This design was run with modified .lib files in place of the original ASAP7 PDK's. Gate delays, capacitances and power were changed (see the excerpt below), so these are not the results of the original ASAP7. The PDK's .lef, .gds and wire RC files are unchanged.

### config.mk
export PLATFORM = asap7
export DESIGN_NAME = alu_vector_sequencer_flat
export DESIGN_NICKNAME = d
export VERILOG_FILES = /design/src/rtl/alu_vector_sequencer_if.sv /design/src/rtl/alu_vector_sequencer.sv /design/src/flat_wrapper.sv
export SDC_FILE = /design/constraint.sdc
export NUM_CORES = 1
export LEC_CHECK = 0
export ABC_CLOCK_PERIOD_IN_PS = 790
export BUFFER_PORTS_ARGS = -buffer_cell BUFx4_ASAP7_75t_R
export CAP_MARGIN = 20
export CORE_MARGIN = 1
export CORE_UTILIZATION = 52
export CORNER = WC
export DETAILED_ROUTE_END_ITERATION = 6
export PLACE_DENSITY = 0.9
export RECOVER_POWER = 100
export SETUP_SLACK_MARGIN = 2.0
export SLEW_MARGIN = 20
export SYNTH_ARGS = -nofsm -noshare
export SYNTH_HDL_FRONTEND = slang
export SYNTH_SLANG_ARGS = --single-unit
export WC_NLDM_LIB_FILES = /design/modified/asap7sc7p5t_AO_RVT_SS_nldm_211120.lib /design/modified/asap7sc7p5t_INVBUF_RVT_SS_nldm_220122.lib /design/modified/asap7sc7p5t_OA_RVT_SS_nldm_211120.lib /design/modified/asap7sc7p5t_SIMPLE_RVT_SS_nldm_211120.lib /design/modified/asap7sc7p5t_SEQ_RVT_SS_nldm_220123.lib
### constraint.sdc
# times in ps, capacitances in fF
create_clock -name clk -period 790 [get_ports clk]
set_input_delay 39.5 -clock clk [delete_from_list [all_inputs] [get_ports clk]]
set_output_delay 39.5 -clock clk [all_outputs]
set_load 3 [all_outputs]
### src/rtl/alu_vector_sequencer_if.sv
// alu_vector_sequencer_if: operand/result bus between the self-test sequencer and the 4-bit ALU
interface alu_vector_sequencer_if;
  logic [3:0] alu_a;
  logic [3:0] alu_b;
  logic       alu_cin;
  logic [2:0] alu_op;
  logic [3:0] alu_result;
  logic       alu_cout_add;
  logic       alu_cout_sub;
  logic       alu_ovf_add;
  logic       alu_ovf_sub;
  modport master (
    output alu_a, alu_b, alu_cin, alu_op,
    input  alu_result, alu_cout_add, alu_cout_sub, alu_ovf_add, alu_ovf_sub
  );
  modport slave (
    input  alu_a, alu_b, alu_cin, alu_op,
    output alu_result, alu_cout_add, alu_cout_sub, alu_ovf_add, alu_ovf_sub
  );
endinterface

### src/rtl/alu_vector_sequencer.sv
// alu_vector_sequencer: walks every vector of the enabled ALU ops and checks results against a golden model
module alu_vector_sequencer #(
  parameter int WIDTH = 4,
  parameter int ERR_W = 12
) (
  input  logic                 clk,
  input  logic                 reset,
  input  logic                 start,
  input  logic [3:0]           op_en,
  alu_vector_sequencer_if.master bus,
  output logic                 busy,
  output logic                 done,
  output logic                 pass,
  output logic [ERR_W-1:0]     err_count,
  output logic                 err_valid,
  output logic [11:0]          first_err
);
  typedef enum logic [1:0] {IDLE, SETTLE, CHECK, DONE} state_t;
  state_t state, state_n;
  logic [10:0] idx, idx_n;
  logic [3:0] en, higher;
  logic [WIDTH-1:0] a, b;
  logic [WIDTH:0] sum, dif;
  logic cin, go, last, bad;
  function automatic logic [1:0] lowest(input logic [3:0] m);
    return m[0] ? 2'd0 : m[1] ? 2'd1 : m[2] ? 2'd2 : m[3] ? 2'd3 : 2'd0;
  endfunction
  // idx = {op, a, b, cin}; the ALU pins are the index register itself
  assign a = idx[8:5];
  assign b = idx[4:1];
  assign cin = idx[0];
  assign bus.alu_a = a;
  assign bus.alu_b = b;
  assign bus.alu_cin = cin;
  assign bus.alu_op = {1'b0, idx[10:9]};
  assign go = start && (state == IDLE || state == DONE);
  assign higher = en & (4'b1110 << idx[10:9]);
  assign last = (&idx[8:0]) && !(|higher);
  assign idx_n = (&idx[8:0]) ? {lowest(higher), 9'b0} : idx + 11'd1;
  assign sum = {1'b0, a} + {1'b0, b} + {{WIDTH{1'b0}}, cin};
  assign dif = {1'b0, a} - {1'b0, b} - {{WIDTH{1'b0}}, cin};
  // 4-state compare so X/Z on a checked ALU output counts as a failure
  always_comb begin
    bad = idx[10:9] == 2'd0 ? {bus.alu_result, bus.alu_cout_add, bus.alu_ovf_add} !==
            {sum[WIDTH-1:0], sum[WIDTH], (a[WIDTH-1] == b[WIDTH-1]) && (sum[WIDTH-1] != a[WIDTH-1])} :
          idx[10:9] == 2'd1 ? {bus.alu_result, bus.alu_cout_sub, bus.alu_ovf_sub} !==
            {dif[WIDTH-1:0], dif[WIDTH], (a[WIDTH-1] != b[WIDTH-1]) && (dif[WIDTH-1] != a[WIDTH-1])} :
          idx[10:9] == 2'd2 ? bus.alu_result !== (a & b) : bus.alu_result !== (a | b);
  end
  always_ff @(posedge clk) begin
    if (reset) state <= IDLE;
    else state <= state_n;
  end
  always_comb begin
    state_n = go ? (|op_en ? SETTLE : DONE) :
              state == SETTLE ? CHECK :
              state == CHECK ? (last ? DONE : SETTLE) : state;
  end
  always_comb begin
    busy = state == SETTLE || state == CHECK;
    done = state == DONE;
    pass = done && err_count == '0;
  end
  always_ff @(posedge clk) begin
    if (reset) begin
      idx <= '0;
      en <= '0;
      err_count <= '0;
      err_valid <= 1'b0;
      first_err <= '0;
    end else if (go) begin
      en <= op_en;
      err_count <= '0;
      err_valid <= 1'b0;
      first_err <= '0;
      if (|op_en) idx <= {lowest(op_en), 9'b0};
    end else if (state == CHECK) begin
      if (bad) err_count <= err_count + ERR_W'(1);
      if (bad && !err_valid) begin
        err_valid <= 1'b1;
        first_err <= {idx, 1'b0};
      end
      if (!last) idx <= idx_n;
    end
  end
endmodule

### src/flat_wrapper.sv
// flat-port wrapper written by rule: the top's interface ports become plain ports
module alu_vector_sequencer_flat 
#(
  parameter int WIDTH = 4,
  parameter int ERR_W = 12
)
  (clk, reset, start, op_en, busy, done, pass, err_count, err_valid, first_err, bus_alu_a, bus_alu_b, bus_alu_cin, bus_alu_op, bus_alu_result, bus_alu_cout_add, bus_alu_cout_sub, bus_alu_ovf_add, bus_alu_ovf_sub);
  alu_vector_sequencer_if bus_i ();
  input  logic clk;
  input  logic reset;
  input  logic start;
  input  logic [3:0] op_en;
  output logic busy;
  output logic done;
  output logic pass;
  output logic [ERR_W-1:0] err_count;
  output logic err_valid;
  output logic [11:0] first_err;
  output wire logic [$bits(bus_i.alu_a)-1:0] bus_alu_a;
  output wire logic [$bits(bus_i.alu_b)-1:0] bus_alu_b;
  output wire logic [$bits(bus_i.alu_cin)-1:0] bus_alu_cin;
  output wire logic [$bits(bus_i.alu_op)-1:0] bus_alu_op;
  input wire logic [$bits(bus_i.alu_result)-1:0] bus_alu_result;
  input wire logic [$bits(bus_i.alu_cout_add)-1:0] bus_alu_cout_add;
  input wire logic [$bits(bus_i.alu_cout_sub)-1:0] bus_alu_cout_sub;
  input wire logic [$bits(bus_i.alu_ovf_add)-1:0] bus_alu_ovf_add;
  input wire logic [$bits(bus_i.alu_ovf_sub)-1:0] bus_alu_ovf_sub;
  assign bus_alu_a = bus_i.alu_a;
  assign bus_alu_b = bus_i.alu_b;
  assign bus_alu_cin = bus_i.alu_cin;
  assign bus_alu_op = bus_i.alu_op;
  assign bus_i.alu_result = bus_alu_result;
  assign bus_i.alu_cout_add = bus_alu_cout_add;
  assign bus_i.alu_cout_sub = bus_alu_cout_sub;
  assign bus_i.alu_ovf_add = bus_alu_ovf_add;
  assign bus_i.alu_ovf_sub = bus_alu_ovf_sub;
  alu_vector_sequencer #(.WIDTH(WIDTH), .ERR_W(ERR_W)) u_core (.clk(clk), .reset(reset), .start(start), .op_en(op_en), .bus(bus_i), .busy(busy), .done(done), .pass(pass), .err_count(err_count), .err_valid(err_valid), .first_err(first_err));
endmodule
### asap7_excerpts/config.mk
# Excerpt of asap7/config.mk
# A value set with ?= is a default, which the design's own settings replace.
export DONT_USE_CELLS          = *x1p*_ASAP7* *xp*_ASAP7*
export DONT_USE_CELLS          += SDF* ICG*
export IO_PLACER_H             ?= M4
export IO_PLACER_V             ?= M5
export PLACE_DENSITY ?= 0.60
export MIN_ROUTING_LAYER       ?= M2
export MIN_CLK_ROUTING_LAYER   ?= M4
export MAX_ROUTING_LAYER       ?= M7
### asap7_excerpts/tech.lef
# Excerpt of asap7/lef/asap7_tech_1x_201209.lef
LAYER M1
  TYPE ROUTING ;
  DIRECTION VERTICAL ;
  PITCH 0.036 ;
  WIDTH 0.018 ;
END M1
LAYER M2
  TYPE ROUTING ;
  DIRECTION HORIZONTAL ;
  WIDTH 0.018 ;
  PITCH 0.045 0.036 ;
END M2
LAYER M3
  TYPE ROUTING ;
  DIRECTION VERTICAL ;
  PITCH 0.036 ;
  WIDTH 0.018 ;
END M3
LAYER M4
  TYPE ROUTING ;
  DIRECTION HORIZONTAL ;
  PITCH 0.048 ;
  WIDTH 0.024 ;
END M4
LAYER M5
  TYPE ROUTING ;
  DIRECTION VERTICAL ;
  PITCH 0.048 ;
  WIDTH 0.024 ;
END M5
LAYER M6
  TYPE ROUTING ;
  DIRECTION HORIZONTAL ;
  PITCH 0.064 ;
  WIDTH 0.032 ;
END M6
LAYER M7
  TYPE ROUTING ;
  DIRECTION VERTICAL ;
  PITCH 0.064 ;
  WIDTH 0.032 ;
  TYPE ROUTING ;
  DIRECTION VERTICAL ;
END M7
# Excerpt of asap7/lef/asap7sc7p5t_28_R_1x_220121a.lef
SITE asap7sc7p5t
  CLASS CORE ;
  SIZE 0.054 BY 0.270 ;
END asap7sc7p5t
### asap7_excerpts/setRC.tcl
# Excerpt of asap7/setRC.tcl
# kohm/um and fF/um, for estimates until the routed wires are extracted.
set_layer_rc -layer M2 -resistance 4.62311E-02 -capacitance 1.84542E-01
set_layer_rc -layer M3 -resistance 3.63251E-02 -capacitance 1.53955E-01
set_layer_rc -layer M4 -resistance 2.03083E-02 -capacitance 1.89434E-01
set_layer_rc -layer M5 -resistance 1.93005E-02 -capacitance 1.71593E-01
set_layer_rc -layer M6 -resistance 1.18619E-02 -capacitance 1.76146E-01
set_layer_rc -layer M7 -resistance 1.25311E-02 -capacitance 1.47030E-01
set_wire_rc -signal -resistance 3.23151E-02 -capacitance 1.73323E-01
set_wire_rc -clock -resistance 5.13971E-02 -capacitance 1.44549E-01
### asap7_excerpts/modified/cells.lib
/* modified .lib: these are not the original PDK's values */
/* An excerpt, not the whole library; the values are the modified ones that the flow read. Cells:
   for some kinds of gate, the type with the most instances after synthesis (run 1). It also covers
   part of the worst setup path after synthesis (run 1). Delay tables are given for some arcs of
   that path, cut to the rows and columns near its slews and loads. Where several tables fit an
   arc's edges, the slowest sets its delay; tables that set no delay on this path are left out. The
   other tables are samples, cut to their first index points. Units and nominal conditions, the same
   in each file, are given once. Everything else is left out. */
/* /design/modified/asap7sc7p5t_AO_RVT_SS_nldm_211120.lib (modified) */
library (asap7sc7p5t_AO_RVT_SS_nldm_211120) {
  delay_model : table_lookup;
  capacitive_load_unit (1,ff);
  leakage_power_unit : "1pW";
  time_unit : "1ps";
  voltage_unit : "1V";
  nom_voltage : 0.63;
  lu_table_template (delay_template_7x7_x1) {
    variable_1 : input_net_transition;
    variable_2 : total_output_net_capacitance;
  }
  power_lut_template (power_template_7x7_x1) {
    variable_1 : input_transition_time;
    variable_2 : total_output_net_capacitance;
  }
  cell (AO21x1_ASAP7_75t_R) {
    area : 0.08748;
    leakage_power () {
      value : 2249.75;
    }
    pin (Y) {
      direction : output;
      function : "(A1 * A2) + (B)";
      max_capacitance : 46.08;
      timing () {
        related_pin : "A1";
        timing_sense : positive_unate;
        timing_type : combinational;
        cell_rise (delay_template_7x7_x1) {
          index_1 ("5, 10, 20");
          index_2 ("0.72, 1.44");
          values ( \
            "30.4177, 36.8904", \
            "31.9743, 38.4508", \
            "34.9849, 41.4191" \
          );
        }
      }
      internal_power () {
        related_pin : "B";
        when : "(!A1 * !A2)";
        rise_power (power_template_7x7_x1) {
          index_1 ("5, 10, 20");
          index_2 ("0.72, 1.44, 2.88");
          values ( \
            "0.0701823, 0.0724846, 0.0742441", \
            "0.0681493, 0.0705407, 0.0724665", \
            "0.0644116, 0.0665275, 0.0689234" \
          );
        }
      }
    }
    pin (A1) {
      direction : input;
      capacitance : 0.514506;
    }
    pin (A2) {
      direction : input;
      capacitance : 0.528252;
    }
    pin (B) {
      direction : input;
      capacitance : 0.529141;
    }
  }
}
/* /design/modified/asap7sc7p5t_INVBUF_RVT_SS_nldm_220122.lib (modified) */
library (asap7sc7p5t_INVBUF_RVT_SS_nldm_211120) {
  lu_table_template (delay_template_7x7_x1) {
    variable_1 : input_net_transition;
    variable_2 : total_output_net_capacitance;
  }
  power_lut_template (power_template_7x7_x1) {
    variable_1 : input_transition_time;
    variable_2 : total_output_net_capacitance;
  }
  cell (BUFx12f_ASAP7_75t_R) {
    area : 0.26244;
    pin (Y) {
      direction : output;
      function : "A";
      max_capacitance : 368.64;
      timing () {
        related_pin : "A";
        timing_sense : positive_unate;
        timing_type : combinational;
        cell_fall (delay_template_7x7_x1) {
          index_1 ("10, 20");
          index_2 ("5.76, 11.52");
          values ( \
            "29.5784, 33.604", \
            "33.7088, 37.7465" \
          );
        }
      }
    }
    pin (A) {
      direction : input;
      capacitance : 1.84942;
    }
  }
  cell (BUFx3_ASAP7_75t_R) {
    area : 0.08748;
    leakage_power () {
      value : 7326.72;
    }
    pin (Y) {
      direction : output;
      function : "A";
      max_capacitance : 92.16;
    }
    pin (A) {
      direction : input;
      capacitance : 0.499551;
    }
  }
  cell (INVx1_ASAP7_75t_R) {
    area : 0.04374;
    leakage_power () {
      value : 1584.03;
    }
    pin (Y) {
      direction : output;
      function : "!A";
      max_capacitance : 46.08;
      timing () {
        related_pin : "A";
        timing_sense : negative_unate;
        timing_type : combinational;
        cell_rise (delay_template_7x7_x1) {
          index_1 ("5, 10, 20, 40, 80, 160");
          index_2 ("0.72, 1.44, 2.88, 5.76, 11.52");
          values ( \
            "9.33987, 13.7459, 22.446, 39.7755, 74.3698", \
            "11.0032, 15.4396, 24.1496, 41.4546, 76.0348", \
            "14.2974, 18.8271, 27.5567, 44.8412, 79.4166", \
            "18.9576, 25.2166, 34.6915, 52.026, 86.4963", \
            "25.1261, 33.8414, 46.9286, 66.3062, 100.884", \
            "32.9096, 44.9893, 63.2757, 90.4476, 129.574" \
          );
        }
      }
      internal_power () {
        related_pin : "A";
        rise_power (power_template_7x7_x1) {
          index_1 ("5, 10, 20");
          index_2 ("0.72, 1.44");
          values ( \
            "0.0479392, 0.0486793", \
            "0.0465688, 0.0476236", \
            "0.0449985, 0.0457279" \
          );
        }
      }
    }
    pin (A) {
      direction : input;
      capacitance : 0.399349;
    }
  }
}
/* /design/modified/asap7sc7p5t_OA_RVT_SS_nldm_211120.lib (modified) */
library (asap7sc7p5t_OA_RVT_SS_nldm_211120) {
  lu_table_template (delay_template_7x7_x1) {
    variable_1 : input_net_transition;
    variable_2 : total_output_net_capacitance;
  }
  cell (OA211x2_ASAP7_75t_R) {
    area : 0.11664;
    leakage_power () {
      value : 3793.58;
    }
    pin (Y) {
      direction : output;
      function : "(A1 * B * C) + (A2 * B * C)";
      max_capacitance : 92.16;
      timing () {
        related_pin : "A1";
        timing_sense : positive_unate;
        timing_type : combinational;
        cell_rise (delay_template_7x7_x1) {
          index_1 ("5, 10, 20");
          index_2 ("1.44, 2.88");
          values ( \
            "39.7256, 46.5763", \
            "41.1825, 48.0164", \
            "44.2918, 51.1457" \
          );
        }
      }
    }
    pin (A1) {
      direction : input;
      capacitance : 0.334863;
    }
    pin (A2) {
      direction : input;
      capacitance : 0.356238;
    }
    pin (B) {
      direction : input;
      capacitance : 0.270057;
    }
    pin (C) {
      direction : input;
      capacitance : 0.277615;
    }
  }
}
/* /design/modified/asap7sc7p5t_SIMPLE_RVT_SS_nldm_211120.lib (modified) */
library (asap7sc7p5t_SIMPLE_RVT_SS_nldm_211120) {
  lu_table_template (delay_template_7x7_x1) {
    variable_1 : input_net_transition;
    variable_2 : total_output_net_capacitance;
  }
  cell (AND3x1_ASAP7_75t_R) {
    area : 0.08748;
    leakage_power () {
      value : 3588.56;
    }
    pin (Y) {
      direction : output;
      function : "(A * B * C)";
      max_capacitance : 46.08;
    }
    pin (A) {
      direction : input;
      capacitance : 0.395041;
    }
    pin (B) {
      direction : input;
      capacitance : 0.368016;
    }
    pin (C) {
      direction : input;
      capacitance : 0.367447;
    }
  }
  cell (AND4x1_ASAP7_75t_R) {
    area : 0.10206;
    pin (Y) {
      direction : output;
      function : "(A * B * C * D)";
      max_capacitance : 46.08;
      timing () {
        related_pin : "B";
        timing_sense : positive_unate;
        timing_type : combinational;
        cell_fall (delay_template_7x7_x1) {
          index_1 ("20, 40, 80");
          index_2 ("0.72, 1.44");
          values ( \
            "36.5438, 42.0001", \
            "45.0044, 50.5814", \
            "56.3832, 62.2025" \
          );
        }
      }
    }
    pin (A) {
      direction : input;
      capacitance : 0.398204;
    }
    pin (B) {
      direction : input;
      capacitance : 0.367878;
    }
    pin (C) {
      direction : input;
      capacitance : 0.365262;
    }
    pin (D) {
      direction : input;
      capacitance : 0.379066;
    }
  }
  cell (FAx1_ASAP7_75t_R) {
    area : 0.20412;
    pin (CON) {
      direction : output;
      function : "(!A * !B) + (!A * !CI) + (!B * !CI)";
      max_capacitance : 46.08;
      timing () {
        related_pin : "CI";
        timing_sense : negative_unate;
        timing_type : combinational;
        when : "(A * !B)";
        cell_fall (delay_template_7x7_x1) {
          index_1 ("10, 20, 40");
          index_2 ("1.44, 2.88");
          values ( \
            "31.8085, 46.386", \
            "35.4444, 50.0236", \
            "43.2321, 57.4724" \
          );
        }
      }
    }
    pin (SN) {
      direction : output;
      function : "(A * B * !CI) + (A * !B * CI) + (!A * B * CI) + (!A * !B * !CI)";
      max_capacitance : 46.08;
    }
    pin (A) {
      direction : input;
      capacitance : 1.16018;
    }
    pin (B) {
      direction : input;
      capacitance : 1.26944;
    }
    pin (CI) {
      direction : input;
      capacitance : 0.963309;
    }
  }
  cell (MAJx2_ASAP7_75t_R) {
    area : 0.13122;
    leakage_power () {
      value : 3632.38;
    }
    pin (Y) {
      direction : output;
      function : "(A * B) + (A * C) + (B * C)";
      max_capacitance : 92.16;
    }
    pin (A) {
      direction : input;
      capacitance : 0.383557;
    }
    pin (B) {
      direction : input;
      capacitance : 0.721899;
    }
    pin (C) {
      direction : input;
      capacitance : 0.609008;
    }
  }
  cell (NAND2x1_ASAP7_75t_R) {
    area : 0.08748;
    leakage_power () {
      value : 1897.01;
    }
    pin (Y) {
      direction : output;
      function : "(!A) + (!B)";
      max_capacitance : 46.08;
      timing () {
        related_pin : "A";
        timing_sense : negative_unate;
        timing_type : combinational;
        cell_rise (delay_template_7x7_x1) {
          index_1 ("5, 10, 20");
          index_2 ("0.72, 1.44");
          values ( \
            "13.5866, 17.8947", \
            "15.079, 19.4241", \
            "18.29, 22.6087" \
          );
        }
      }
    }
    pin (A) {
      direction : input;
      capacitance : 0.934148;
    }
    pin (B) {
      direction : input;
      capacitance : 0.933688;
    }
  }
  cell (NOR2x1_ASAP7_75t_R) {
    area : 0.08748;
    leakage_power () {
      value : 2718.59;
    }
    pin (Y) {
      direction : output;
      function : "(!A * !B)";
      max_capacitance : 46.08;
      timing () {
        related_pin : "A";
        timing_sense : negative_unate;
        timing_type : combinational;
        cell_rise (delay_template_7x7_x1) {
          index_1 ("5, 10");
          index_2 ("0.72, 1.44, 2.88");
          values ( \
            "12.1319, 16.1775, 24.1803", \
            "13.5518, 17.6274, 25.6632" \
          );
        }
      }
    }
    pin (A) {
      direction : input;
      capacitance : 0.695752;
    }
    pin (B) {
      direction : input;
      capacitance : 0.707184;
    }
  }
  cell (OR3x1_ASAP7_75t_R) {
    area : 0.08748;
    leakage_power () {
      value : 1706.47;
    }
    pin (Y) {
      direction : output;
      function : "(A) + (B) + (C)";
      max_capacitance : 46.08;
    }
    pin (A) {
      direction : input;
      capacitance : 0.494261;
    }
    pin (B) {
      direction : input;
      capacitance : 0.459813;
    }
    pin (C) {
      direction : input;
      capacitance : 0.460282;
    }
  }
  cell (OR5x1_ASAP7_75t_R) {
    area : 0.11664;
    pin (Y) {
      direction : output;
      function : "(A) + (B) + (C) + (D) + (E)";
      max_capacitance : 46.08;
      timing () {
        related_pin : "E";
        timing_sense : positive_unate;
        timing_type : combinational;
        cell_fall (delay_template_7x7_x1) {
          index_1 ("10, 20, 40");
          index_2 ("0.72, 1.44");
          values ( \
            "96.2147, 105.721", \
            "98.776, 108.265", \
            "102.908, 112.392" \
          );
        }
      }
    }
    pin (A) {
      direction : input;
      capacitance : 0.434752;
    }
    pin (B) {
      direction : input;
      capacitance : 0.391265;
    }
    pin (C) {
      direction : input;
      capacitance : 0.389875;
    }
    pin (D) {
      direction : input;
      capacitance : 0.391027;
    }
    pin (E) {
      direction : input;
      capacitance : 0.424503;
    }
  }
  cell (TIELOx1_ASAP7_75t_R) {
    area : 0.04374;
    leakage_power () {
      value : 3.307;
    }
    pin (L) {
      direction : output;
      function : "0";
    }
  }
  cell (XNOR2x2_ASAP7_75t_R) {
    area : 0.16038;
    leakage_power () {
      value : 5575.93;
    }
    pin (Y) {
      direction : output;
      function : "(A * B) + (!A * !B)";
      max_capacitance : 92.16;
      timing () {
        related_pin : "A";
        timing_sense : negative_unate;
        timing_type : combinational;
        when : "!B";
        cell_fall (delay_template_7x7_x1) {
          index_1 ("20, 40, 80");
          index_2 ("1.44, 2.88");
          values ( \
            "55.9613, 61.532", \
            "62.1239, 67.681", \
            "70.9354, 76.5282" \
          );
        }
      }
    }
    pin (A) {
      direction : input;
      capacitance : 0.631534;
    }
    pin (B) {
      direction : input;
      capacitance : 0.601154;
    }
  }
}
/* /design/modified/asap7sc7p5t_SEQ_RVT_SS_nldm_220123.lib (modified) */
library (asap7sc7p5t_SEQ_RVT_SS_nldm_220123) {
  lu_table_template (delay_template_7x7) {
    variable_1 : input_net_transition;
    variable_2 : total_output_net_capacitance;
  }
  power_lut_template (passive_power_template_7x1) {
    variable_1 : input_transition_time;
  }
  cell (DFFHQNx1_ASAP7_75t_R) {
    area : 0.2916;
    leakage_power () {
      value : 6957.61;
    }
    pin (QN) {
      direction : output;
      function : "IQN";
      max_capacitance : 46.08;
      timing () {
        related_pin : "CLK";
        timing_sense : non_unate;
        timing_type : rising_edge;
        cell_fall (delay_template_7x7) {
          index_1 ("5, 10");
          index_2 ("0.72, 1.44");
          values ( \
            "82.0425, 91.9293", \
            "84.1999, 94.0815" \
          );
        }
      }
    }
    pin (CLK) {
      direction : input;
      capacitance : 0.366243;
      internal_power () {
        when : "(!D * !QN)";
        fall_power (passive_power_template_7x1) {
          index_1 ("5, 10");
          values ( \
            "0.320424, 0.318931" \
          );
        }
      }
    }
    pin (D) {
      direction : input;
      capacitance : 0.430275;
    }
    ff (IQN,IQNN) {
      clocked_on : "CLK";
      next_state : "!D";
    }
  }
}
The following results are with the modified .lib, not the original.
Yosys cells after proc, flatten, opt, wreduce, memory -nomap -nowiden
Index checks and enable logic that the tools add are counted.

Flip-flop bits (word level): 41. Word-level logic and storage cells: 74. Input port bits: 15.

$add $sub $neg: 6. Bitwise logic cells: 3. Reductions and logical operators: 22. Equality and inequality tests: 15. Shifts and indexed selects: 1. Muxes and demuxes: 21.

Operators with widths (number): $mux W11 (5); $mux W2 (13); $add A12 B1 Y12 const B (1); $logic_not A12 Y1 (1); $nex A6 B6 Y1 (2); $add A11 B1 Y11 const B (1); $reduce_and A9 Y1 (1); $and A4 B4 Y4 (2); $nex A4 B4 Y1 (2); $reduce_or A4 Y1 (2); $eq A2 B2 Y1 const B (3); $logic_and A1 B1 Y1 (6); $add A4 B4 Y5 (1); $add A5 B1 Y5 (1); $sub A4 B4 Y5 (1); $sub A5 B1 Y5 (1); $eq A2 B1 Y1 const B (2); $logic_not A2 Y1 (2); $or A4 B4 Y4 (1); $reduce_and A2 Y1 (2); $shl A4 B2 Y4 const A (1); $mux W1 (3); $ne A1 B1 Y1 (3); $reduce_and A3 Y1 (1); 8 further kinds (10).

Logic depth before layout (Yosys ltp)
Gate-level depths: netlist (run 1).

Depth in word-level cells: 10. Depth in mapped cells: 16.

Worst setup path before layout (run 1)
OpenSTA, ideal clock, no wires.

Kind: register to register. From: register u_core.idx[1]. To: register u_core.err_count[10]. Setup slack: -29.0 ps. Buffers on the path: 4. Library setup time: 32.9 ps. Arrival: 786.1 ps. Required time: 757.1 ps. Cell stages (with the launch flop): 15. Cells stage by stage: DFFHQNx1 > BUFx6f > INVx1 > FAx1 > INVx1 > FAx1 > XNOR2x2 > OR5x1 > OR4x1 > AND4x1 > BUFx6f > BUFx12f > NAND2x1 > AND3x1 > BUFx3.

Longest elaborated chain between the ends: 8. Elaborated cells on any way between the ends: 18. Those cells by class: 4 x add/sub; 6 x eq/ne; 3 x mux; 2 x bitwise; 3 x reduce/logical.

RTL lines: start, declared (line alu_vector_sequencer.sv:20) `logic [10:0] idx, idx_n;`; start signal, assigned (line alu_vector_sequencer.sv:76) `if (|op_en) idx <= {lowest(op_en), 9'b0};`; start signal, assigned (line alu_vector_sequencer.sv:83) `if (!last) idx <= idx_n;`; $sub A4 B4 Y5 (line alu_vector_sequencer.sv:41) `assign dif = {1'b0, a} - {1'b0, b} - {{WIDTH{1'b0}}, cin};`; $sub A5 B1 Y5 (line alu_vector_sequencer.sv:41); $ne A1 B1 Y1 (line alu_vector_sequencer.sv:47) `{dif[WIDTH-1:0], dif[WIDTH], (a[WIDTH-1] != b[WIDTH-1]) && (dif[WIDTH-1] != a[WIDTH-1])} :`; $logic_and A1 B1 Y1 (line alu_vector_sequencer.sv:47); $nex A6 B6 Y1 (line alu_vector_sequencer.sv:46) `idx[10:9] == 2'd1 ? {bus.alu_result, bus.alu_cout_sub, bus.alu_ovf_sub} !==`; $mux W1 (line alu_vector_sequencer.sv:46); $mux W1 * (line alu_vector_sequencer.sv:44) `bad = idx[10:9] == 2'd0 ? {bus.alu_result, bus.alu_cout_add, bus.alu_ovf_add} !==`; $reduce_and A2 Y1 (no line) *; end signal, assigned (line alu_vector_sequencer.sv:78) `if (bad) err_count <= err_count + ERR_W'(1);`; end, declared (line alu_vector_sequencer.sv:14) `output logic [ERR_W-1:0] err_count,`.

Every way passes the cells marked *; elsewhere a longest branch is shown, timed or not. A chain may end at the register's enable or synchronous reset.

Worst setup path in the final report (run 1)
From: register u_core.idx[5]. To: register u_core.err_count[11].

The elaborated chain is that of the path after synthesis.

The excerpt's cells in the synthesized netlist (run 1)
Instances and area: INVx1 (number 52, area 2.274 um^2); DFFHQNx1 (number 40, area 11.664 um^2); AO21x1 (number 28, area 2.449 um^2); NAND2x1 (number 26, area 2.274 um^2); BUFx3 (number 20, area 1.750 um^2); OA211x2 (number 16, area 1.866 um^2); AND3x1 (number 15, area 1.312 um^2); XNOR2x2 (number 12, area 1.925 um^2); OR3x1 (number 11, area 0.962 um^2); NOR2x1 (number 9, area 0.787 um^2); AND4x1 (number 7, area 0.714 um^2); MAJx2 (number 5, area 0.656 um^2); OR5x1 (number 5, area 0.583 um^2); FAx1 (number 4, area 0.816 um^2); BUFx12f (number 1, area 0.262 um^2); TIELOx1 (number 1, area 0.044 um^2); other types (26) (number 96, area 11.037 um^2); total (number 348, area 41.378 um^2).

Worst setup path after synthesis (run 1), arc by arc
OpenSTA, ideal clock, no wires.

Kind: register to register. Clock arrival at the launching flip-flop: 0.0 ps.

Arc by arc: DFFHQNx1 (pins CLK to QN, transitions rise to fall, input transition 0.0 ps, output load 0.95 fF, arc delay 83.0 ps); BUFx6f (pins A to Y, transitions fall to fall, input transition 40.0 ps, output load 3.79 fF, arc delay 42.7 ps); INVx1 (pins A to Y, transitions fall to rise, input transition 16.8 ps, output load 5.99 fF, arc delay 45.1 ps); FAx1 (pins B to CON, transitions rise to fall, input transition 83.0 ps, output load 0.40 fF, arc delay 46.7 ps); INVx1 (pins A to Y, transitions fall to rise, input transition 48.7 ps, output load 0.96 fF, arc delay 22.6 ps); FAx1 (pins CI to CON, transitions rise to fall, input transition 26.5 ps, output load 1.58 fF, arc delay 39.4 ps); FAx1 (pins CON to SN, transitions fall to rise, input transition 73.5 ps, output load 0.63 fF, arc delay 37.9 ps); XNOR2x2 (pins A to Y, transitions rise to fall, input transition 68.8 ps, output load 0.42 fF, arc delay 64.5 ps); OR5x1 (pins E to Y, transitions fall to fall, input transition 14.4 ps, output load 0.46 fF, arc delay 93.8 ps); OR4x1 (pins C to Y, transitions fall to fall, input transition 31.0 ps, output load 1.86 fF, arc delay 93.6 ps); AND4x1 (pins B to Y, transitions fall to fall, input transition 45.8 ps, output load 0.95 fF, arc delay 48.4 ps); BUFx6f (pins A to Y, transitions fall to fall, input transition 21.0 ps, output load 4.91 fF, arc delay 36.6 ps); BUFx12f (pins A to Y, transitions fall to fall, input transition 18.2 ps, output load 8.15 fF, arc delay 34.6 ps); NAND2x1 (pins A to Y, transitions fall to rise, input transition 17.3 ps, output load 0.88 fF, arc delay 18.4 ps); AND3x1 (pins B to Y, transitions rise to rise, input transition 21.7 ps, output load 0.50 fF, arc delay 48.5 ps); BUFx3 (pins A to Y, transitions rise to rise, input transition 24.0 ps, output load 0.43 fF, arc delay 30.0 ps).

Arrival: 786.1 ps. Required time: 757.1 ps. Setup slack: -29.0 ps.

The following results are with the modified .lib, not the original.
==> reports/results.ini, run 1 <==
[synth]
ys_seq_area_share_pct=28.2
synth.distinct_cells=42
ys_ff_latch=40
async_flop_share_pct=0
syn_inst=348
yosys.area.top_type_share_pct=28.2
yosys_warnings=1
avgSynthCellArea_sq_um=0.119
netlist_area_sq_um=41.4
yosysMostFrequentCell=INVx1
synth_common_cells=52 x INVx1, 40 x DFFHQNx1, 28 x AO21x1
yosys.area.top_type=DFFHQNx1
synth_flop_cell=DFFHQNx1
synth.area.top_cells=DFFHQNx1 28%, AO21x1 5.9%, INVx1 5.5%

[drt]
antenna_left=0
wire_per_inst_um=1.69
route.detailed.drc=0
viasPerCell=6.65
drt_iter0_drc=63
totalWireLength_um=759
dr.pass1.iters=4
vias=2980

[floorplanning]
ios=55
dieHeight_um=10.9
dieWidth_um=10.9
die_area_sq_um=119
start_util_pct=54.1
rows=32
core_area_sq_um=76.5

[worst_setup_path]
worstRegToRegCells=11
crit_path_end_kind=flip-flop
slowest_stage=DFFHQNx1
startpoint_type=flip-flop
worst-r2r-setup-slack_ps=26
crit_path_max_fanout=16
cpPeakStageDelay_ps=134
reg2reg_to=u_core.err_count[11]$_SDFFE_PP0P_
cp_cell_sequence=FAx1 > FAx1 > INVx1 > OR4x1 > OA211x2 > AOI221x1 > AO211x2 > AND4x1 > BUFx6f > AND4x1 > AO21x2
timing.rr.start=u_core.idx[5]$_SDFFE_PP0P_
arrival_ps=832
crit_required_ps=858
crit_type=flip-flop to flip-flop

[final_layout]
n_fill_cell=417
fin_area_sq_um=46.7
drive_above_1_share_pct=37.2
fin_cells=448
final_util_pct=61.1
syn2layout_area_growth_pct=12.9
diodes=0
nets=402

[min_path]
min_to=u_core.en[1]$_SDFFE_PP0P_
min_from=op_en[1]
hold_depth=2
min_path_type=primary input to flip-flop

[timing]
fmax_mhz=1310
rsz0062_at_grt=no
post-route-min-period_ps=764
hold_viol=0
worst_pin_slew_ps=184
relSlewSlack_pct=42.6
fin_setup_tns_ps=0
drv_slew=0
worst_slack_ps=26.1
fin_skew_ps=9.21
hold-worst-slack_ps=9.16
fin_crit_sh_pct=96.7
setup_viol=0

[clocking]
cts_buffers=5
cts.path.max_buffers=2
cts_tree=done
cts_num_sinks=40
cts.clk_slew.worst_paths_ps=60
clk_latency_ps=91
cts-root-buf=BUFx2
ctsHtreeMaxLevel=2

[grt]
grt_pass1_vias=2842
grt_overflow=0
grt_max_degree=23
grt_use_m2_pct=17.0
track_usage_pct=7.92
grt-busiest-layer=M2
m4_usage_pct=2.13
grt_util_m3_pct=16.6
grt_pass1_wl_um=1260

[placement]
placed_cells=433
dpl_cell_area_sq_um=45.6
port_buffers=52
gp_congestion=0.570
dp_worst_setup_slack_ps=18.7
dp_hpwl_um=611

[pwr]
powerDensity_nw_per_um2=1600
pwr-share-comb_pct=28.5
p_sw_share_pct=35.7
internal-power_mw=0.0468
peakVddDrop_mv=0.517
p_seq_share_pct=49.0
total_power_mw=0.0750
leakage_nw=1440
p_clk_share_pct=22.5
switching_power_mw=0.0267

[run]
drv_cap=0

[outcome]
outcome=finished clean

-- routing by layer --
metal  part of all wire, %  vias to the layer above  routed length [um]
M7                       0                        -                   0
M6                       0                        0                   0
M5                     4.2                        0                  32
M4                      10                       42                  77
M3                      51                      205                 389
M2                      34                     1540                 260
M1                       -                     1193                   -
-- worst max-delay path, delay by kind of cell (launching register included) --
kind            cells  cell delay [ps]
compound gates      4              194
fa+ha+maj           2              111
buf+inv             2               83
flops               1              134
simple gates        3              217
-- cell usage in the layout, fill, tap and decap left out, drive strengths merged, types with 9 or more instances in the layout --
cell and n:
OR4 9, BUF 74, INV 59, AND3 15, AND2 11, OA211 16
AO21 30, NOR2 9, DFFHQN 40, OR3 11, NAND2 28, XNOR2 16
-- area by class of cell --
class,instances,area [sq um],area share (%)
multi-input combinational,209,23.1,49.5
sequential,40,11.7,25.0
inverter,56,2.57,5.49
timing repair buffer,69,6.85,14.7
tie,2,0.0875,0.187
tap,64,1.87,3.99
clock buffer,5,0.365,0.780
clock inverter,3,0.204,0.437
-- how the worst max path moves through the flow --
| stage | startpoint | to | slack, ps | cells past startpoint |
|---|---|---|---|---|
| after detailed placement | u_core.idx[5]$_SDFFE_PP0P_ | u_core.err_count[11]$_SDFFE_PP0P_ | 19 | 11 |
| after CTS | u_core.idx[5]$_SDFFE_PP0P_ | u_core.err_count[11]$_SDFFE_PP0P_ | 11 | 11 |
| after global placement | u_core.idx[5]$_SDFFE_PP0P_ | u_core.err_count[11]$_SDFFE_PP0P_ | 39 | 11 |
| after global routing | u_core.idx[5]$_SDFFE_PP0P_ | u_core.err_count[2]$_SDFFE_PP0P_ | 0.2 | 11 |
| final | u_core.idx[5]$_SDFFE_PP0P_ | u_core.err_count[11]$_SDFFE_PP0P_ | 26 | 11 |
| after floorplan | u_core.idx[5]$_SDFFE_PP0P_ | u_core.err_count[10]$_SDFFE_PP0P_ | 4 | 13 |
-- timing repair --
| item | 4_1_cts | 5_1_grt |
|---|---|---|
| endpoints found under the setup margin | 0 | 21 |
| endpoints found under the hold margin | 4 | 1 |
| setup buffers | 0 | 3 |
| hold buffers | 3 | 1 |
| resized for setup | 0 | 6 |
-- power groups by stage --
stage	clock network (mW)	registers, mW	logic (mW)
final	0.0169	0.0368	0.0214
after global routing	0.0188	0.0369	0.0225
after CTS	0.0174	0.0368	0.0213
after detailed placement	0	0.0382	0.0211
after global placement	0	0.0382	0.0208
after floorplan	0	0.0376	0.0180
-- cells by family (layout without fill, tap and decap cells) --
family	Yosys count	in the layout	synth area share (%)
compound gates	79	79	21.5
xor+xnor	16	16	6.34
fa+ha+maj	9	9	3.56
buf+inv	98	133	15.7
flops	40	40	28.2
other cells	1	2	0.106
simple gates	105	105	24.6
-- flip-flops by register name (all words and copies together), names as in the netlist --
name              flops
u_core.first_err     11
u_core.err_count     12
u_core.err_valid      1
u_core.idx           11
u_core.en             3
u_core.state          2
No activity file was read; power rests on OpenSTA's default activity.
==> inputs of run 2 (changes only) <==
ABC_CLOCK_PERIOD_IN_PS = 630   (was 790)
clock period = 630 ps   (was 790 ps; I/O delays follow)
The following results are with the modified .lib, not the original.
==> run 2 against run 1 <==
Against the previous run: the flow now finishes with violations (negative setup slack); first-iteration DRC count increased by 33%; flip-flop and latch count unchanged; die area did not move; core utilization grew 5.9 points; sequential share of layout area is 2.2 points lower; critical path type unchanged; largest cell class unchanged; highest routed layer unchanged.
==> reports/results.ini, run 2 (same netlist as run 1, synthesis figures left out) <==
[clocking]
ctsHtreeMaxLevel=2  ; unchanged
cts_buffers=5  ; unchanged
cts_num_sinks=40  ; unchanged
cts.path.max_buffers=2  ; unchanged
cts_tree=done  ; unchanged
clk_latency_ps=89  ; was 91 ps
cts-root-buf=BUFx2  ; unchanged
cts.clk_slew.worst_paths_ps=52  ; was 60 ps

[final_layout]
nets=448  ; was 402
largest_reg_flops=12  ; unchanged
layout_commonest_cell=INVx1  ; was BUFx4
top_regs=u_core.err_count (12), u_core.first_err (11), u_core.idx (11)  ; unchanged
syn2layout_area_growth_pct=23.9  ; was 12.9%
fin_area_sq_um=51.2  ; was 46.7 sq um
layout_common_cells=53 x INVx1, 52 x BUFx4, 46 x BUFx3  ; was 52 x BUFx4, 51 x INVx1, 40 x DFFHQNx1
diodes=0  ; unchanged
top_register=u_core.err_count  ; unchanged
drive_above_1_share_pct=44.2  ; was 37.2%

[outcome]
outcome=finished, violations left  ; was finished clean
violations=negative setup slack

[drt]
route.detailed.drc=0  ; unchanged
dr.pass1.iters=3  ; was 4
drt_iter0_drc=84  ; was 63
wire_per_inst_um=1.68  ; was 1.69 um
totalWireLength_um=830  ; was 759 um
antenna_left=0  ; unchanged
vias=3258  ; was 2,980
viasPerCell=6.60  ; was 6.65

[placement]
dp_hpwl_um=651  ; was 611 um
dpl_cell_area_sq_um=48.7  ; was 45.6 sq um
port_buffers=52  ; unchanged
gp_congestion=0.589  ; was 0.570
dp_worst_setup_slack_ps=-118  ; was 18.7 ps

[pwr]
leakage_nw=1790  ; was 1440 nW
peakVddDrop_mv=0.616  ; was 0.517 mV
powerDensity_nw_per_um2=1860  ; was 1600 nW/um^2

[floorplanning]
dieHeight_um=10.9  ; unchanged
rows=32  ; unchanged
die_area_sq_um=119  ; unchanged
ios=55  ; unchanged
core_area_sq_um=76.5  ; unchanged
start_util_pct=54.1  ; unchanged
dieWidth_um=10.9  ; unchanged

[grt]
grt_pass1_wl_um=1340  ; was 1260 um
track_usage_pct=8.48  ; was 7.92%
grt_max_degree=23  ; unchanged
grt_overflow=0  ; unchanged
grt_pass1_vias=3057  ; was 2,842

[worst_setup_path]
worst-r2r-setup-slack_ps=-115  ; was 26 ps
reg2reg_to=u_core.err_count[11]$_SDFFE_PP0P_  ; unchanged
timing.rr.start=u_core.idx[5]$_SDFFE_PP0P_  ; unchanged
crit_required_ps=695  ; was 858 ps
startpoint_type=flip-flop  ; unchanged
crit_path_start=u_core.idx[5]$_SDFFE_PP0P_  ; unchanged
crit_type=flip-flop to flip-flop  ; unchanged
crit_path_max_fanout=7  ; was 16
arrival_ps=810  ; was 832 ps
crit_path_end_kind=flip-flop  ; unchanged
worstRegToRegCells=12  ; was 11

[timing]
drv_slew=0  ; unchanged
worst_pin_slew_ps=165  ; was 184 ps
relSlewSlack_pct=48.6  ; was 42.6%
fmax_mhz=1340  ; was 1310 MHz
setup_viol=34  ; was 0
worst_slack_ps=-115  ; was 26.1 ps
rsz0062_at_grt=yes  ; was no
post-route-min-period_ps=745  ; was 764 ps
fin_crit_sh_pct=118  ; was 96.7%
hold_viol=0  ; unchanged
fin_skew_ps=8.04  ; was 9.21 ps

[min_path]
min_from=reset  ; was op_en[1]
hold_depth=4  ; was 2
min_path_type=primary input to flip-flop  ; unchanged
min_to=u_core.idx[9]$_SDFFE_PP0P_  ; was u_core.en[1]$_SDFFE_PP0P_

[run]
drv_cap=0  ; unchanged

run 2: worst max-delay path, stage by stage (launching register included):
cell and delay (ps):
DFFHQNx1 118, BUFx3 49, FAx1 40, FAx1 48
BUFx3 46, MAJx2 59, OR2x2 56, AOI221x1 33
AO211x2 56, AND4x2 79, BUFx6f 42, AND4x1 61
AO21x2 35
run 2: what timing repair did:
item / 4_1_cts / 5_1_grt
pin swaps: 16 / 5
gates resized for setup: 6 / 5
endpoints found under the hold margin: 4 / 3
setup buffers: 13 / 3
endpoints found under the setup margin: 34 / 35
hold buffers: 2 / 3
gates cloned: 1 / 0
run 2: how the worst max path moves through the flow:
stage / endpoint / slack [ps] / cells past startpoint
CTS: u_core.err_count[11]$_SDFFE_PP0P_ / -116 / 12
floorplan: u_core.err_count[11]$_SDFFE_PP0P_ / -148 / 13
global route: u_core.err_count[11]$_SDFFE_PP0P_ / -139 / 12
finish: u_core.err_count[11]$_SDFFE_PP0P_ / -115 / 12
detailed placement: u_core.err_count[7]$_SDFFE_PP0P_ / -118 / 14
global placement: u_core.err_count[7]$_SDFFE_PP0P_ / -98 / 14
run 2: metrics by stage:
stage | TNS [ps] | total power, mW | std cells | util (%) | hold slack, ps
2_1_floorplan | -3036 | 0.0696 | 349 | - | 66.1
3_3_place_gp | -1695 | 0.0759 | 466 | 63.7 | 73.3
6_report | -2340 | 0.0955 | 494 | 67.0 | 14.3
3_5_place_dp | -2013 | 0.0764 | 466 | 63.7 | 73.5
5_1_grt | -3060 | 0.0992 | 494 | 67.0 | 7.99
4_1_cts | -2483 | 0.0955 | 489 | 66.3 | 0.674
run 2: area by class of cell:
| type | instances | area [sq um] |
|---|---|---|
| fillers | 363 | 25.3 |
| multi-input cells | 209 | 23.4 |
| flip-flops and latches | 40 | 11.7 |
| repair buffers | 115 | 11.2 |
| inverters | 56 | 2.55 |
| well taps | 64 | 1.87 |
| clock buffers | 5 | 0.365 |
| clock inverters | 3 | 0.146 |
| tie cells | 2 | 0.0875 |
run 2: metal layers:
layer | wire (um) | GRT usage (%)
M6 | 0 | 0
M2 | 291 | 18.4
M7 | 0 | 0
M4 | 83 | 2.76
M3 | 421 | 17.3
M5 | 34 | 2.90
run 2: where the power goes:
part	total, mW	leakage (nW)	switching (mW)	internal [mW]
sequential	0.0454	227	0.00133	0.0439
combinational	0.0302	1550	0.0163	0.0123
clock	0.0198	15.4	0.0159	0.00396
total	0.0955	1790	0.0335	0.0601
==> inputs of run 3 (changes only) <==
MAX_ROUTING_LAYER = M5   (was unset)
SETUP_SLACK_MARGIN = 20.0   (was 2.0)
The following results are with the modified .lib, not the original.
==> run 3 against run 2 <==
Against the previous run: the flow still finishes with violations (negative setup slack); worst hold slack worse by 4.2 ps; clock-buffer cell count unchanged; non-clock buffer count down 3; core utilization down 0.27 points; global-route usage up 3.1 points; combinational power up 1%; critical path depth unchanged; largest power group unchanged; worst setup slack better by 3.7 ps; flip-flop and latch count unchanged.
==> reports/results.ini, run 3 (same netlist as run 1, synthesis figures left out) <==
[worst_setup_path]
startpoint_type=flip-flop  ; unchanged
crit_buf_inv=3  ; unchanged
worstRegToRegCells=12  ; unchanged
cpPeakStageDelay_ps=112  ; was 118 ps
crit_path_max_fanout=6  ; was 7
crit_path_end_kind=flip-flop  ; unchanged
crit_type=flip-flop to flip-flop  ; unchanged
crit_required_ps=698  ; was 695 ps
worst-r2r-setup-slack_ps=-111  ; was -115 ps
cp_cell_sequence=INVx2 > FAx1 > FAx1 > INVx1 > OR4x1 > OA211x2 > AOI221x1 > AO211x2 > AND4x1 > BUFx6f > AND4x1 > AO21x2  ; was BUFx3 > FAx1 > FAx1 > BUFx3 > MAJx2 > OR2x2 > AOI221x1 > AO211x2 > AND4x2 > BUFx6f > AND4x1 > AO21x2
timing.rr.start=u_core.idx[1]$_SDFFE_PP0P_  ; was u_core.idx[5]$_SDFFE_PP0P_
critPathTopFamily=simple AND/OR/NAND/NOR gates  ; unchanged
reg2reg_to=u_core.err_count[11]$_SDFFE_PP0P_  ; unchanged
slowest_stage=DFFHQNx1  ; unchanged
path_depth=12  ; unchanged
arrival_ps=809  ; was 810 ps

[drt]
totalWireLength_um=882  ; was 830 um
antenna_left=0  ; unchanged
vias=3315  ; was 3,258
dr.pass1.iters=4  ; was 3
drt_iter0_drc=110  ; was 84
viasPerCell=6.75  ; was 6.60
route.detailed.drc=0  ; unchanged
wire_per_inst_um=1.80  ; was 1.68 um

[min_path]
min_from=reset  ; unchanged
hold_depth=4  ; unchanged
min_to=u_core.idx[9]$_SDFFE_PP0P_  ; unchanged
min_path_type=primary input to flip-flop  ; unchanged

[timing]
setup_viol=35  ; was 34
hold-worst-slack_ps=10.0  ; was 14.3 ps
post-route-min-period_ps=741  ; was 745 ps
worst_slack_ps=-111  ; was -115 ps
fin_crit_sh_pct=118  ; about the same
rsz0062_at_grt=yes  ; unchanged
drv_slew=0  ; unchanged
worst_pin_slew_ps=189  ; was 165 ps
fmax_mhz=1350  ; was 1340 MHz
fin_setup_tns_ps=-2484  ; was -2340 ps
fin_skew_ps=7.83  ; was 8.04 ps
relSlewSlack_pct=40.8  ; was 48.6%
hold_viol=0  ; unchanged

[final_layout]
drive_above_1_share_pct=44.3  ; was 44.2%
top_register=u_core.err_count  ; unchanged
top_regs=u_core.err_count (12), u_core.first_err (11), u_core.idx (11)  ; unchanged
syn2layout_area_growth_pct=23.4  ; was 23.9%
layout_commonest_cell=BUFx4  ; was INVx1
largest_reg_flops=12  ; unchanged
layout_common_cells=52 x BUFx4, 51 x INVx1, 45 x BUFx3  ; was 53 x INVx1, 52 x BUFx4, 46 x BUFx3
diodes=0  ; unchanged
nets=445  ; was 448
final_util_pct=66.7  ; was 67.0%

[placement]
dp_hpwl_um=661  ; was 651 um
port_buffers=52  ; unchanged
dp_worst_setup_slack_ps=-111  ; was -118 ps
gp_congestion=0.633  ; was 0.589

[pwr]
peakVddDrop_mv=0.660  ; was 0.616 mV
powerDensity_nw_per_um2=1910  ; was 1860 nW/um^2
leakage_nw=1770  ; was 1790 nW

[floorplanning]
start_util_pct=54.1  ; unchanged
ios=55  ; unchanged
die_area_sq_um=119  ; unchanged
dieWidth_um=10.9  ; unchanged
core_area_sq_um=76.5  ; unchanged
dieHeight_um=10.9  ; unchanged
rows=32  ; unchanged

[grt]
grt_use_m2_pct=18.2  ; was 18.4%
grt_util_m3_pct=19.7  ; was 17.3%
m4_usage_pct=2.56  ; was 2.76%
grt_pass1_wl_um=1400  ; was 1340 um
track_usage_pct=11.6  ; was 8.48%
grt-busiest-layer=M3  ; was M2
grt_max_degree=23  ; unchanged
grt_overflow=0  ; unchanged
grt_pass1_vias=3067  ; was 3,057

[clocking]
cts-root-buf=BUFx2  ; unchanged
cts_buffers=5  ; unchanged
cts.path.max_buffers=2  ; unchanged
clk_latency_ps=89  ; about the same
cts_tree=done  ; unchanged
ctsHtreeMaxLevel=2  ; unchanged
cts.clk_slew.worst_paths_ps=61  ; was 52 ps
cts_num_sinks=40  ; unchanged

[outcome]
outcome=finished, violations left  ; unchanged
violations=negative setup slack  ; unchanged

[run]
drv_cap=0  ; unchanged

==> run 3: changes by cell type in the layout (fill, tap and decap cells not counted) <==
cell and delta:
BUFx6f -4, BUFx2 +2, INVx1 -2, INVx3 +2, AND4x1 +1, AND4x2 -1, BUFx12f +1, BUFx3 -1
BUFx4f -1, NOR3x1 -1, NOR3x2 +1
==> run 3: power breakdown <==
part           total (mW)  leakage, nW  internal (mW)  switching, mW
combinational      0.0306         1520         0.0124         0.0167
clock              0.0215         18.5        0.00430         0.0172
sequential         0.0454          227         0.0439        0.00131
==> run 3: stage by stage <==
stage	cells	total power, mW	cell area, sq um
after floorplan	349	0.0696	41.7
after global placement	466	0.0762	48.9
after detailed placement	466	0.0767	48.9
after CTS	488	0.0979	50.8
after global routing	491	0.101	51.0
final	491	0.0976	51.0
==> run 3: what timing repair did <==
| action | CTS | global route |
|---|---|---|
| setup buffers | 8 | 4 |
| hold buffers | 5 | 0 |
| endpoints found under the setup margin | 35 | 35 |
| endpoints found under the hold margin | 7 | 0 |
| pin swaps | 14 | 12 |
| cloned | 1 | 0 |
| resized for setup | 5 | 2 |
==> run 3: worst max-delay path by stage <==
stage	from	to	slack [ps]
2_1_floorplan	u_core.idx[0]$_SDFFE_PP0P_	u_core.err_count[11]$_SDFFE_PP0P_	-148
3_3_place_gp	u_core.idx[5]$_SDFFE_PP0P_	u_core.err_count[7]$_SDFFE_PP0P_	-96
3_5_place_dp	u_core.idx[5]$_SDFFE_PP0P_	u_core.err_count[9]$_SDFFE_PP0P_	-111
4_1_cts	u_core.idx[5]$_SDFFE_PP0P_	u_core.err_count[7]$_SDFFE_PP0P_	-108
5_1_grt	u_core.idx[1]$_SDFFE_PP0P_	u_core.err_count[4]$_SDFFE_PP0P_	-127
6_report	u_core.idx[1]$_SDFFE_PP0P_	u_core.err_count[11]$_SDFFE_PP0P_	-111
==> run 3: layout make-up <==
| type | instances | area [sq um] |
|---|---|---|
| Clock buffer | 5 | 0.365 |
| Clock inverter | 3 | 0.204 |
| Fill cell | 380 | 25.5 |
| Inverter | 56 | 2.55 |
| Multi-Input combinational cell | 209 | 23.5 |
| Sequential cell | 40 | 11.7 |
| Tap cell | 64 | 1.87 |
| Tie cell | 2 | 0.0875 |
| Timing Repair Buffer | 112 | 10.8 |
==> run 3: layer usage <==
metal	share of wire, %	wire [um]	up-vias
M1	-	-	1279
M2	33	289	1752
M3	53	466	234
M4	11	94	50
M5	3.6	32	0
M6	0	0	0
M7	0	0	-
==> run 3: tightest hold or removal path, delay by kind of cell <==
family / cells / cell delay (ps)
AOI/OAI and AO/OA: 1 / 33
buffers and inverters: 3 / 71
